--- src/rtl/dwt53_row_fwd.sv ---
// Forward 5/3 lifting DWT over one line, emitting interleaved L,H; DWT53_BYPASS_EN adds a per-line pass-through.
// Latency: L[n] one cycle after x[2n+2] (or the tlast sample); H[n] the cycle after L[n] is taken.
// Backpressure: results sit in a 3-entry queue; input is held off until the worst-case push for the state fits.
module dwt53_row_fwd #(
    parameter int DataWidth = 16,
    parameter int OutWidth  = DataWidth + 1
) (
    input  logic                 clk_i,
    input  logic                 rst_i,
`ifdef DWT53_BYPASS_EN
    input  logic                 bypass_i,
`endif
    input  logic                 s_axis_tvalid,
    input  logic                 s_axis_tuser,
    input  logic                 s_axis_tlast,
    input  logic [DataWidth-1:0] s_axis_tdata,
    output logic                 s_axis_tready,
    output logic                 m_axis_tvalid,
    output logic                 m_axis_tuser,
    output logic                 m_axis_tlast,
    output logic [OutWidth-1:0]  m_axis_tdata,
    input  logic                 m_axis_tready
);

    localparam int AW = OutWidth + 2;
    localparam logic signed [AW-1:0] RND = AW'(2);

    typedef enum logic [1:0] {FIRST, ODD, EVEN, FLUSH} state_t;
    typedef struct packed {
        logic                user;
        logic                last;
        logic [OutWidth-1:0] dat;
    } entry_t;

    state_t               state, state_n;
    entry_t               q [3];
    entry_t               q_n [3];
    entry_t               push [3];
    logic [1:0]           cnt, cnt_n, npush, c0;
    logic [DataWidth-1:0] x_even, x_odd;
    logic [OutWidth-1:0]  h_prev;
    logic                 first_pair, user_l, line_byp, byp_sel;
    logic                 at_first, take, pop;
    logic [2:0]           need, space;
    logic signed [AW-1:0] xin, xe, xo, h_a, h_b, h_n, hp, l_n, l_fin;

    function automatic logic signed [AW-1:0] sx_d(input logic [DataWidth-1:0] v);
        return {{(AW-DataWidth){v[DataWidth-1]}}, v};
    endfunction

    function automatic logic signed [AW-1:0] sx_o(input logic [OutWidth-1:0] v);
        return {{(AW-OutWidth){v[OutWidth-1]}}, v};
    endfunction

    assign at_first = (state == FIRST) || (state == FLUSH);
`ifdef DWT53_BYPASS_EN
    assign byp_sel = at_first ? bypass_i : line_byp;
`else
    assign byp_sel = 1'b0;
`endif

    assign m_axis_tvalid = (cnt != 2'd0);
    assign m_axis_tuser  = q[0].user;
    assign m_axis_tlast  = q[0].last;
    assign m_axis_tdata  = q[0].dat;
    assign pop           = m_axis_tvalid && m_axis_tready;
    assign take          = s_axis_tvalid && s_axis_tready;

    // In ODD the incoming sample is x[2n+1] and x[2n+2] is mirrored onto x[2n].
    assign xin   = sx_d(s_axis_tdata);
    assign xe    = sx_d(x_even);
    assign xo    = sx_d(x_odd);
    assign h_a   = (state == ODD) ? xin : xo;
    assign h_b   = (state == ODD) ? xe : xin;
    assign h_n   = h_a - ((xe + h_b) >>> 1);
    assign hp    = first_pair ? h_n : sx_o(h_prev);
    assign l_n   = xe + ((hp + h_n + RND) >>> 2);
    assign l_fin = xin + ((h_n + h_n + RND) >>> 2);

    always_comb begin
        need = 3'd1;
        if (!at_first && !line_byp)
            need = (state == EVEN) ? 3'd3 : 3'd2;
        space = 3'd3 - {1'b0, cnt} + {2'b0, pop};
        if (state == FLUSH)
            s_axis_tready = pop && q[0].last;
        else
            s_axis_tready = (space >= need);
    end

    always_comb begin
        state_n = state;
        npush   = 2'd0;
        for (int i = 0; i < 3; i++) push[i] = '0;
        if (take) begin
            case (state)
                FIRST, FLUSH: begin
                    if (byp_sel || s_axis_tlast) begin
                        push[0] = '{user: s_axis_tuser, last: s_axis_tlast, dat: xin[OutWidth-1:0]};
                        npush   = 2'd1;
                    end
                    state_n = s_axis_tlast ? FLUSH : ODD;
                end
                ODD: begin
                    if (line_byp) begin
                        push[0] = '{user: 1'b0, last: s_axis_tlast, dat: xin[OutWidth-1:0]};
                        npush   = 2'd1;
                        state_n = s_axis_tlast ? FLUSH : ODD;
                    end else if (s_axis_tlast) begin
                        push[0] = '{user: first_pair && user_l, last: 1'b0, dat: l_n[OutWidth-1:0]};
                        push[1] = '{user: 1'b0, last: 1'b1, dat: h_n[OutWidth-1:0]};
                        npush   = 2'd2;
                        state_n = FLUSH;
                    end else begin
                        state_n = EVEN;
                    end
                end
                EVEN: begin
                    push[0] = '{user: first_pair && user_l, last: 1'b0, dat: l_n[OutWidth-1:0]};
                    push[1] = '{user: 1'b0, last: 1'b0, dat: h_n[OutWidth-1:0]};
                    if (s_axis_tlast) begin
                        push[2] = '{user: 1'b0, last: 1'b1, dat: l_fin[OutWidth-1:0]};
                        npush   = 2'd3;
                        state_n = FLUSH;
                    end else begin
                        npush   = 2'd2;
                        state_n = ODD;
                    end
                end
                default: ;
            endcase
        end else if (state == FLUSH && pop && q[0].last) begin
            state_n = FIRST;
        end
    end

    // Pop shifts the queue down; pushes append behind whatever remains.
    always_comb begin
        logic [1:0] wi;
        c0 = cnt - {1'b0, pop};
        q_n[0] = pop ? q[1] : q[0];
        q_n[1] = pop ? q[2] : q[1];
        q_n[2] = q[2];
        for (int j = 0; j < 3; j++) begin
            wi = c0 + 2'(j);
            if (j < int'(npush) && wi != 2'd3)
                q_n[wi] = push[j];
        end
        cnt_n = c0 + npush;
    end

    always_ff @(posedge clk_i or posedge rst_i) begin
        if (rst_i) begin
            state      <= FIRST;
            cnt        <= 2'd0;
            for (int i = 0; i < 3; i++) q[i] <= '0;
            x_even     <= '0;
            x_odd      <= '0;
            h_prev     <= '0;
            first_pair <= 1'b1;
            user_l     <= 1'b0;
            line_byp   <= 1'b0;
        end else begin
            state <= state_n;
            cnt   <= cnt_n;
            q     <= q_n;
            if (take) begin
                if (at_first) begin
                    x_even     <= s_axis_tdata;
                    user_l     <= s_axis_tuser;
                    first_pair <= 1'b1;
                    line_byp   <= byp_sel;
                end else if (state == ODD) begin
                    x_odd <= s_axis_tdata;
                end else if (state == EVEN) begin
                    x_even     <= s_axis_tdata;
                    h_prev     <= h_n[OutWidth-1:0];
                    first_pair <= 1'b0;
                end
            end
        end
    end

endmodule

--- config.mk ---
export PLATFORM = ihp-sg13g2
export DESIGN_NAME = dwt53_row_fwd
export DESIGN_NICKNAME = d
export VERILOG_FILES = /design/src/rtl/dwt53_row_fwd.sv
export SDC_FILE = /design/constraint.sdc
export NUM_CORES = 1
export LEC_CHECK = 0
export BUFFER_PORTS_ARGS = -buffer_cell sg13g2_buf_2
export CAP_MARGIN = 20
export CELL_PAD_IN_SITES_DETAIL_PLACEMENT = 0
export CELL_PAD_IN_SITES_GLOBAL_PLACEMENT = 1
export CORE_MARGIN = 25
export CORE_UTILIZATION = 54
export CTS_BUF_LIST = sg13g2_buf_8 sg13g2_buf_16
export DETAILED_ROUTE_END_ITERATION = 8
export PLACE_DENSITY = 0.95
export SLEW_MARGIN = 15
export SYNTH_ARGS = -nofsm -noshare
export SYNTH_HDL_FRONTEND = slang
export SYNTH_SLANG_ARGS = --single-unit
--- constraint.sdc ---
create_clock -name clk_i -period 12.3 [get_ports clk_i]
set_input_delay 2.46 -clock clk_i [delete_from_list [all_inputs] [get_ports clk_i]]
set_output_delay 2.46 -clock clk_i [all_outputs]
set_load 0.1 [all_outputs]
### Word-level counts from Yosys, hierarchy flattened

Cells that the tools add are included.

| cells by class | value |
|---|---|
| $add $sub $neg | 14 |
| multipliers | 0 |
| div/mod/pow operators | 0 |
| $lt $le $gt $ge | 10 |
| equality and inequality tests | 7 |
| shift operators | 0 |
| muxes and demuxes | 42 |
| bitwise gates (word level) | 5 |
| reduce and logical (&&, ||, !) cells | 23 |

Operators by type and width:

| operator | count |
|---|---|
| $mux W57 | 4 |
| $bwmux W57 | 3 |
| $mux W19 | 9 |
| $demux W19 S2 | 3 |
| $pmux W19 S3 | 1 |
| $mux W16 | 3 |
| $add A19 B19 Y19 | 2 |
| $add A19 B3 Y19 const B | 2 |
| $mux W38 | 1 |
| $pmux W19 S2 | 1 |
| $mux W18 | 2 |
| $add A16 B17 Y17 | 2 |
| $add A16 B19 Y19 | 1 |
| $sub A19 B18 Y19 | 1 |
| $logic_and A1 B1 Y1 | 12 |
| $mux W2 | 5 |
| $ge A3 B3 Y1 const B | 3 |
| $lt A3 B1 Y1 const B | 3 |
| $not A2 Y3 | 3 |
| $ne A2 B2 Y1 const B | 4 |
| $mux W1 | 7 |
| $pmux W2 S3 | 1 |
| $reduce_and A3 Y1 | 2 |
| $reduce_bool A2 Y1 | 3 |
| 20 further kinds | 23 |

| word-level totals | value |
|---|---|
| register bits after elaboration | 112 |
| latch bits | 0 |
| RAM bits | 0 |
| memory bits (read-only) | 0 |
| input port bits | 22 |
| output and inout port bits | 21 |
| word-level logic and storage cells | 117 |
| memories kept | 0 |

### Depth between registers and ports, before layout

Gate-level depths: netlist of the first run.

| logic depth | value |
|---|---|
| depth in word-level cells | 17 |
| mapped depth | 37 |
| mapped depth without buffers | 23 |

### Worst setup path after synthesis of the first run

OpenSTA, ideal clock, no wires.

| timing | value |
|---|---|
| path type | input-to-reg |
| start | input port s_axis_tdata[2] |
| end | register q[33] (netlist bit) |
| setup time | 122 ps |
| arrival time | 6152 ps |
| data required time | 12178 ps |
| path slack | 6026 ps |
| stages on the path | 32 |
| path buffers | 10 |
| path through | buf_8 > xnor2_1 > buf_4 > or4_1 > buf_4 > a221oi_1 > buf_2 > a221oi_1 > or2_1 > buf_4 > and3_2 > buf_4 > o21ai_1 > nor3_1 > nor4_2 > nand2_2 > buf_4 > nor3_1 > nand3_1 > a221oi_1 > buf_4 > o21ai_1 > buf_2 > mux2_1 > nor4_2 > and4_1 > nor4_2 > or2_1 > buf_8 > a221oi_1 > and4_1 > o21ai_1 |

RTL lines:

| item | RTL line | source |
|---|---|---|
| from (decl) | 16 | `input logic [DataWidth-1:0] s_axis_tdata,` |
| to (signal assigned) | 166 | `q <= q_n;` |
| to (decl) | 36 | `entry_t q [3];` |

==> flow_summary.toml, run 1 <==
[outcome]
status = "finished, violations left"
violations = "max-fanout violations"

[grt]
grt_pass1_vias = 14520
grt_start_max_net_pins = 17
gr-total-overflow = 0
antenna_found_initial = 0
grt_pass1_wl_um = 91580
grt.total_usage_pct = 10.24

[synthesis]
synthMuxAreaShare_pct = 3.003
synthesis.area_sq_um = 26050
synth_seq_cells = 112
ys.warnings.count = 1
netlist_instances = 2175
synth_cell_type_count = 40
yosys.area_share.simple_pct = 30.27
avgSynthCellArea_sq_um = 11.98
synthFlopType = "dfrbpq_1"
syn_nets = 2197
yosysSeqAreaShare_pct = 21.07
synth_xor_xnor_area_share_pct = 7.691
synth-compound-area-share_pct = 25.08
synth_comb_area_leader = "simple AND/OR/NAND/NOR gates"

[sta]
hold_viol = 0
drv_fanout = 1
period_share_pct = 57.88
relSlewSlack_pct = 79.49
fin_skew_ns = 0.008758
hold_ws_ns = 0.2849
min_period_ns = 7.120
fin_ws_ns = 5.180
fmax_mhz = 140.5
final_max_slew_viol_count = 0
rsz0062_at_grt = "no"
setup_tns_ns = 0
setup_viol = 0
worst_pin_slew_ns = 0.5143

[drt]
wl_metal2_um = 26390
dr_wl_metal4_um = 2923
final_antenna_net_count = 0
first_iter_violations = 1268
avgViaCountPerCell = 7.274
wl_per_cell_um = 27.54
num_vias = 15160
drtPass1Iterations = 5
metal3_wirelength_um = 28000
routed_wl_um = 57400
remaining_drc_errors = 0

[floorplan]
ios = 43
taps = 0
fp.dieW_um = 269.6
die_h_um = 269.6
design.die.area_sq_um = 72690
start_util_pct = 55.23
coreArea_sq_um = 47160
num_rows = 57

[final_layout]
layout_commonest_cell = "nand2_1"
drive_above_1_share_pct = 3.983
mostFrequentLayoutCells = "230 x nand2_1, 215 x o21ai_1, 185 x buf_1"
layout.nets = 2108
fill_cells = 2796
syn2layout_area_growth_pct = -2.111
diodes = 0
final_area_sq_um = 25500

[clock_network]
clk_pin_slew_ns = 0.03
htreeDepth = 4
ctsResizeCount = 0
hold_buffers = 0
cts_buffers = 17
cts_tree = "built"
clkLatencyLatePin_ns = 0.31
clock-sinks = 112
clock_path_buffers = 2
postCtsSetupRepairBufs = 0
clockRootBuffer = "buf_8"

[critical_path]
cpPeakStageDelay_ns = 0.47
startpoint_type = "input port"
slowest_stage = "a221oi_1"
crit_arrival_ns = 7.30
cpMostUsedCell = "a221oi_1"
cp-end-kind = "flip-flop"
path_class = "input port to flip-flop"
critPathRequiredTime_ns = 12.48
path_max_fanout = 8

[placed_design]
port_buffers = 42
dp_hpwl_um = 46170
dpl-instance-area_sq_um = 24750
post-place-ws_ns = 5.062
gp_congestion = 0.5095

[hold_path]
hp-class = "flip-flop to flip-flop"

[run]
maxCapViolations = 0
[per-stage QoR]
stage,instances,utilization [%]
2_1_floorplan,2175,-
3_3_place_gp,2067,52.47
3_5_place_dp,2067,52.47
4_1_cts,2084,54.06
5_1_grt,2084,54.06
6_report,2084,54.06
[registers in the layout, summed over array words and instances (netlist names), 2 cells and up]
name and count:
q 38, m_axis_tdata 17, h_prev 17, x_even 16
x_odd 16, state 2, cnt 2
[cell families (layout without fill, tap and decap cells)]
| kind of cell | Yosys count | in the layout |
|---|---|---|
| multiplexers | 42 | 42 |
| AO/OA/AOI/OAI | 606 | 606 |
| AND/OR/NAND/NOR | 881 | 881 |
| flip-flops | 112 | 112 |
| XOR/XNOR | 138 | 138 |
| buffers and inverters | 396 | 305 |
[per-layer routing]
metal,global-route usage (%),part of all wire [%]
Metal4,0.1715,5.1
Metal3,17.76,49
Metal2,23.58,46
Metal5,0,0.15
[path summary, 6_finish.rpt]
kind                            startpoint         to  slack, ns  cells past startpoint
max in group asynchronous            rst_i      q[12]       8.53                      7
setup reg to reg                  state[1]      q[33]       6.66                     26
setup / recovery           s_axis_tdata[0]      q[33]       5.18                     25
hold reg to reg                  x_odd[12]  x_odd[12]       0.28                      2
min in group asynchronous            rst_i      q[20]       2.48                      2
hold / removal                   x_odd[12]  x_odd[12]       0.28                      2
[layout make-up]
| type | count | area, sq um | area share (%) |
|---|---|---|---|
| Inverter | 61 | 333.9 | 1.309 |
| Sequential cell | 112 | 5487 | 21.52 |
| Clock buffer | 17 | 749.3 | 2.939 |
| Timing Repair Buffer | 227 | 1724 | 6.761 |
| Multi-Input combinational cell | 1667 | 17200 | 67.47 |
[worst max-delay path, delay by kind of cell]
kind	cells	cell delay [ns]
AND/OR/NAND/NOR	9	1.51
AO/OA/AOI/OAI	10	2.18
XOR/XNOR	3	0.66
buffers and inverters	3	0.50
[cells in the mapped netlist (68+ instances only)]
cell / n / area share, %
and2_1: 89 / 3.1
dfrbpq_1: 112 / 21
nor3_1: 81 / 2.8
a21oi_1: 139 / 4.8
nor2_1: 168 / 4.7
buf_1: 220 / 6.1
nand2_1: 230 / 6.4
xnor2_1: 118 / 6.6
o21ai_1: 215 / 7.5
a221oi_1: 128 / 7.1
buf_2: 71 / 2.5
nand3_1: 68 / 2.4
Power of run 1 is left out: the tool's default activity adds up to more than one toggle a clock period on the data nets, which glitch-free logic cannot reach.
==> inputs of run 2 (changes only) <==
--- a/config.mk
+++ b/config.mk
@@ -10,10 +10,10 @@
 export CELL_PAD_IN_SITES_DETAIL_PLACEMENT = 0
 export CELL_PAD_IN_SITES_GLOBAL_PLACEMENT = 1
 export CORE_MARGIN = 25
-export CORE_UTILIZATION = 54
+export CORE_UTILIZATION = 50
 export CTS_BUF_LIST = sg13g2_buf_8 sg13g2_buf_16
 export DETAILED_ROUTE_END_ITERATION = 8
-export PLACE_DENSITY = 0.95
+export PLACE_DENSITY = 0.89
 export SLEW_MARGIN = 15
 export SYNTH_ARGS = -nofsm -noshare
 export SYNTH_HDL_FRONTEND = slang
==> constraint.sdc (replaced) <==
create_clock -name clk_i -period 7.21 [get_ports clk_i]
set_input_delay 1.442 -clock clk_i [delete_from_list [all_inputs] [get_ports clk_i]]
set_output_delay 1.442 -clock clk_i [all_outputs]
set_load 0.1 [all_outputs]
==> run 2 against run 1 <==
The flow still finishes with violations (max-fanout violations). Critical path type unchanged. Global-route usage is 0.48 points lower. Via count is 0.28% lower. Final cell count is 0.14% higher. Die area is 6.5% higher. Critical endpoint is now q[34].
==> flow_summary.toml, run 2 (synthesized netlist as in run 1, its figures left out) <==
[final_layout]
mostFrequentLayoutCells = "230 x nand2_1, 215 x o21ai_1, 188 x buf_1"
seqCellArea_sq_um = 5487
diodes = 0
layout.nets = 2111
regMostFlops = "q"
syn2layout_area_growth_pct = -2.027
multi_input_area_sq_um = 17200
layout_commonest_cell = "nand2_1"
drive_above_1_share_pct = 3.977
largest_reg_flops = 38
fill_cells = 3117

[floorplan]
coreArea_sq_um = 50740
num_rows = 59
ios = 43
design.die.area_sq_um = 77410
taps = 0
start_util_pct = 51.33
die_h_um = 278.2
fp.dieW_um = 278.2

[run]
maxCapViolations = 0

[sta]
worst_pin_slew_ns = 0.5896
setup_viol = 0
final_max_slew_viol_count = 0
rsz0062_at_grt = "no"
fmax_mhz = 160.9
min_period_ns = 6.215
fin_skew_ns = 0.01876
drv_fanout = 1
hold_viol = 0
relSlewSlack_pct = 76.48
period_share_pct = 86.20
setup_tns_ns = 0
fin_ws_ns = 0.9952

[critical_path]
path_max_fanout = 8
critPathRequiredTime_ns = 7.40
cp-end-kind = "flip-flop"
startpoint_type = "input port"
path_class = "input port to flip-flop"
crit_arrival_ns = 6.40

[clock_network]
cts_buffers = 17
postCtsSetupRepairBufs = 0
ctsResizeCount = 0
clk_pin_slew_ns = 0.03
clock-sinks = 112
clkLatencyLatePin_ns = 0.31
clock_path_buffers = 2
hold_buffers = 0
cts_tree = "built"
htreeDepth = 4
clockRootBuffer = "buf_8"

[drt]
wl_per_cell_um = 27.88
num_vias = 15120
metal3_wirelength_um = 28260
wl_metal2_um = 26990
first_iter_violations = 1140
dr_wl_metal4_um = 2927
routed_wl_um = 58180
remaining_drc_errors = 0
avgViaCountPerCell = 7.242
drtPass1Iterations = 5
final_antenna_net_count = 0

[placed_design]
post-place-ws_ns = 0.7997
dp_hpwl_um = 46720
gp_congestion = 0.5039
port_buffers = 42

[grt]
antenna_found_initial = 0
grt_pass1_wl_um = 92400
grt.total_usage_pct = 9.763
grt_start_max_net_pins = 17
gr-total-overflow = 0
grt_pass1_vias = 14610

[outcome]
violations = "max-fanout violations"
status = "finished, violations left"

[hold_path]
hp-class = "flip-flop to flip-flop"
-- run 2: path summary, 6_finish.rpt --
check | start | endpoint | slack [ns] | cells after the start
min reg2reg | x_odd[12] | x_odd[12] | 0.29 | 2
max in group asynchronous | rst_i | x_even[12] | 4.46 | 7
max reg2reg | state[1] | q[34] | 1.60 | 29
min in group asynchronous | rst_i | m_axis_tdata[5] | 1.51 | 2
min | x_odd[12] | x_odd[12] | 0.29 | 2
max | s_axis_tdata[3] | q[34] | 1.0 | 28
-- run 2: through the flow --
| stage | area (sq um) | hold WS, ns | instances | util [%] |
|---|---|---|---|---|
| global placement | 24770 | 0.2720 | 2070 | 48.81 |
| detailed placement | 24770 | 0.2797 | 2070 | 48.81 |
| floorplan | 26050 | 0.2616 | 2175 | - |
| global route | 25520 | 0.3071 | 2087 | 50.29 |
| CTS | 25520 | 0.2894 | 2087 | 50.29 |
| finish | 25520 | 0.2863 | 2087 | 50.29 |
-- run 2: critical path, stage by stage --
cell and delay, ns:
buf_2 0.06, buf_1 0.14, buf_1 0.25, xor2_1 0.21
xnor2_1 0.17, mux2_1 0.22, a221oi_1 0.28, or3_1 0.25
a21oi_2 0.15, a22oi_1 0.17, buf_1 0.21, a221oi_1 0.19
buf_1 0.16, buf_1 0.15, o21ai_1 0.15, nand3_1 0.14
nand2_1 0.22, a221oi_1 0.20, and2_1 0.12, a22oi_1 0.14
nand3_1 0.28, a221oi_1 0.25, nor3_2 0.11, xnor2_1 0.12
nor2_1 0.21, nor2_1 0.09, a221oi_1 0.16, nor2b_1 0.13
-- run 2: layout make-up --
cell class	count	share of cell area, %
clock buffer	17	2.937
inverter	61	1.308
multi-input combinational	1667	67.41
sequential	112	21.50
timing repair buffer	230	6.840
-- run 2: per-layer routing --
| metal | vias up | part of all wire [%] | track usage, % |
|---|---|---|---|
| Metal2 | 7057 | 46 | 22.59 |
| Metal3 | 567 | 49 | 16.85 |
| Metal1 | 7489 | - | - |
| Metal4 | 2 | 5.0 | 0.1444 |
| Metal5 | - | 0.0034 | 0 |
Power of run 2 is left out for the same reason.
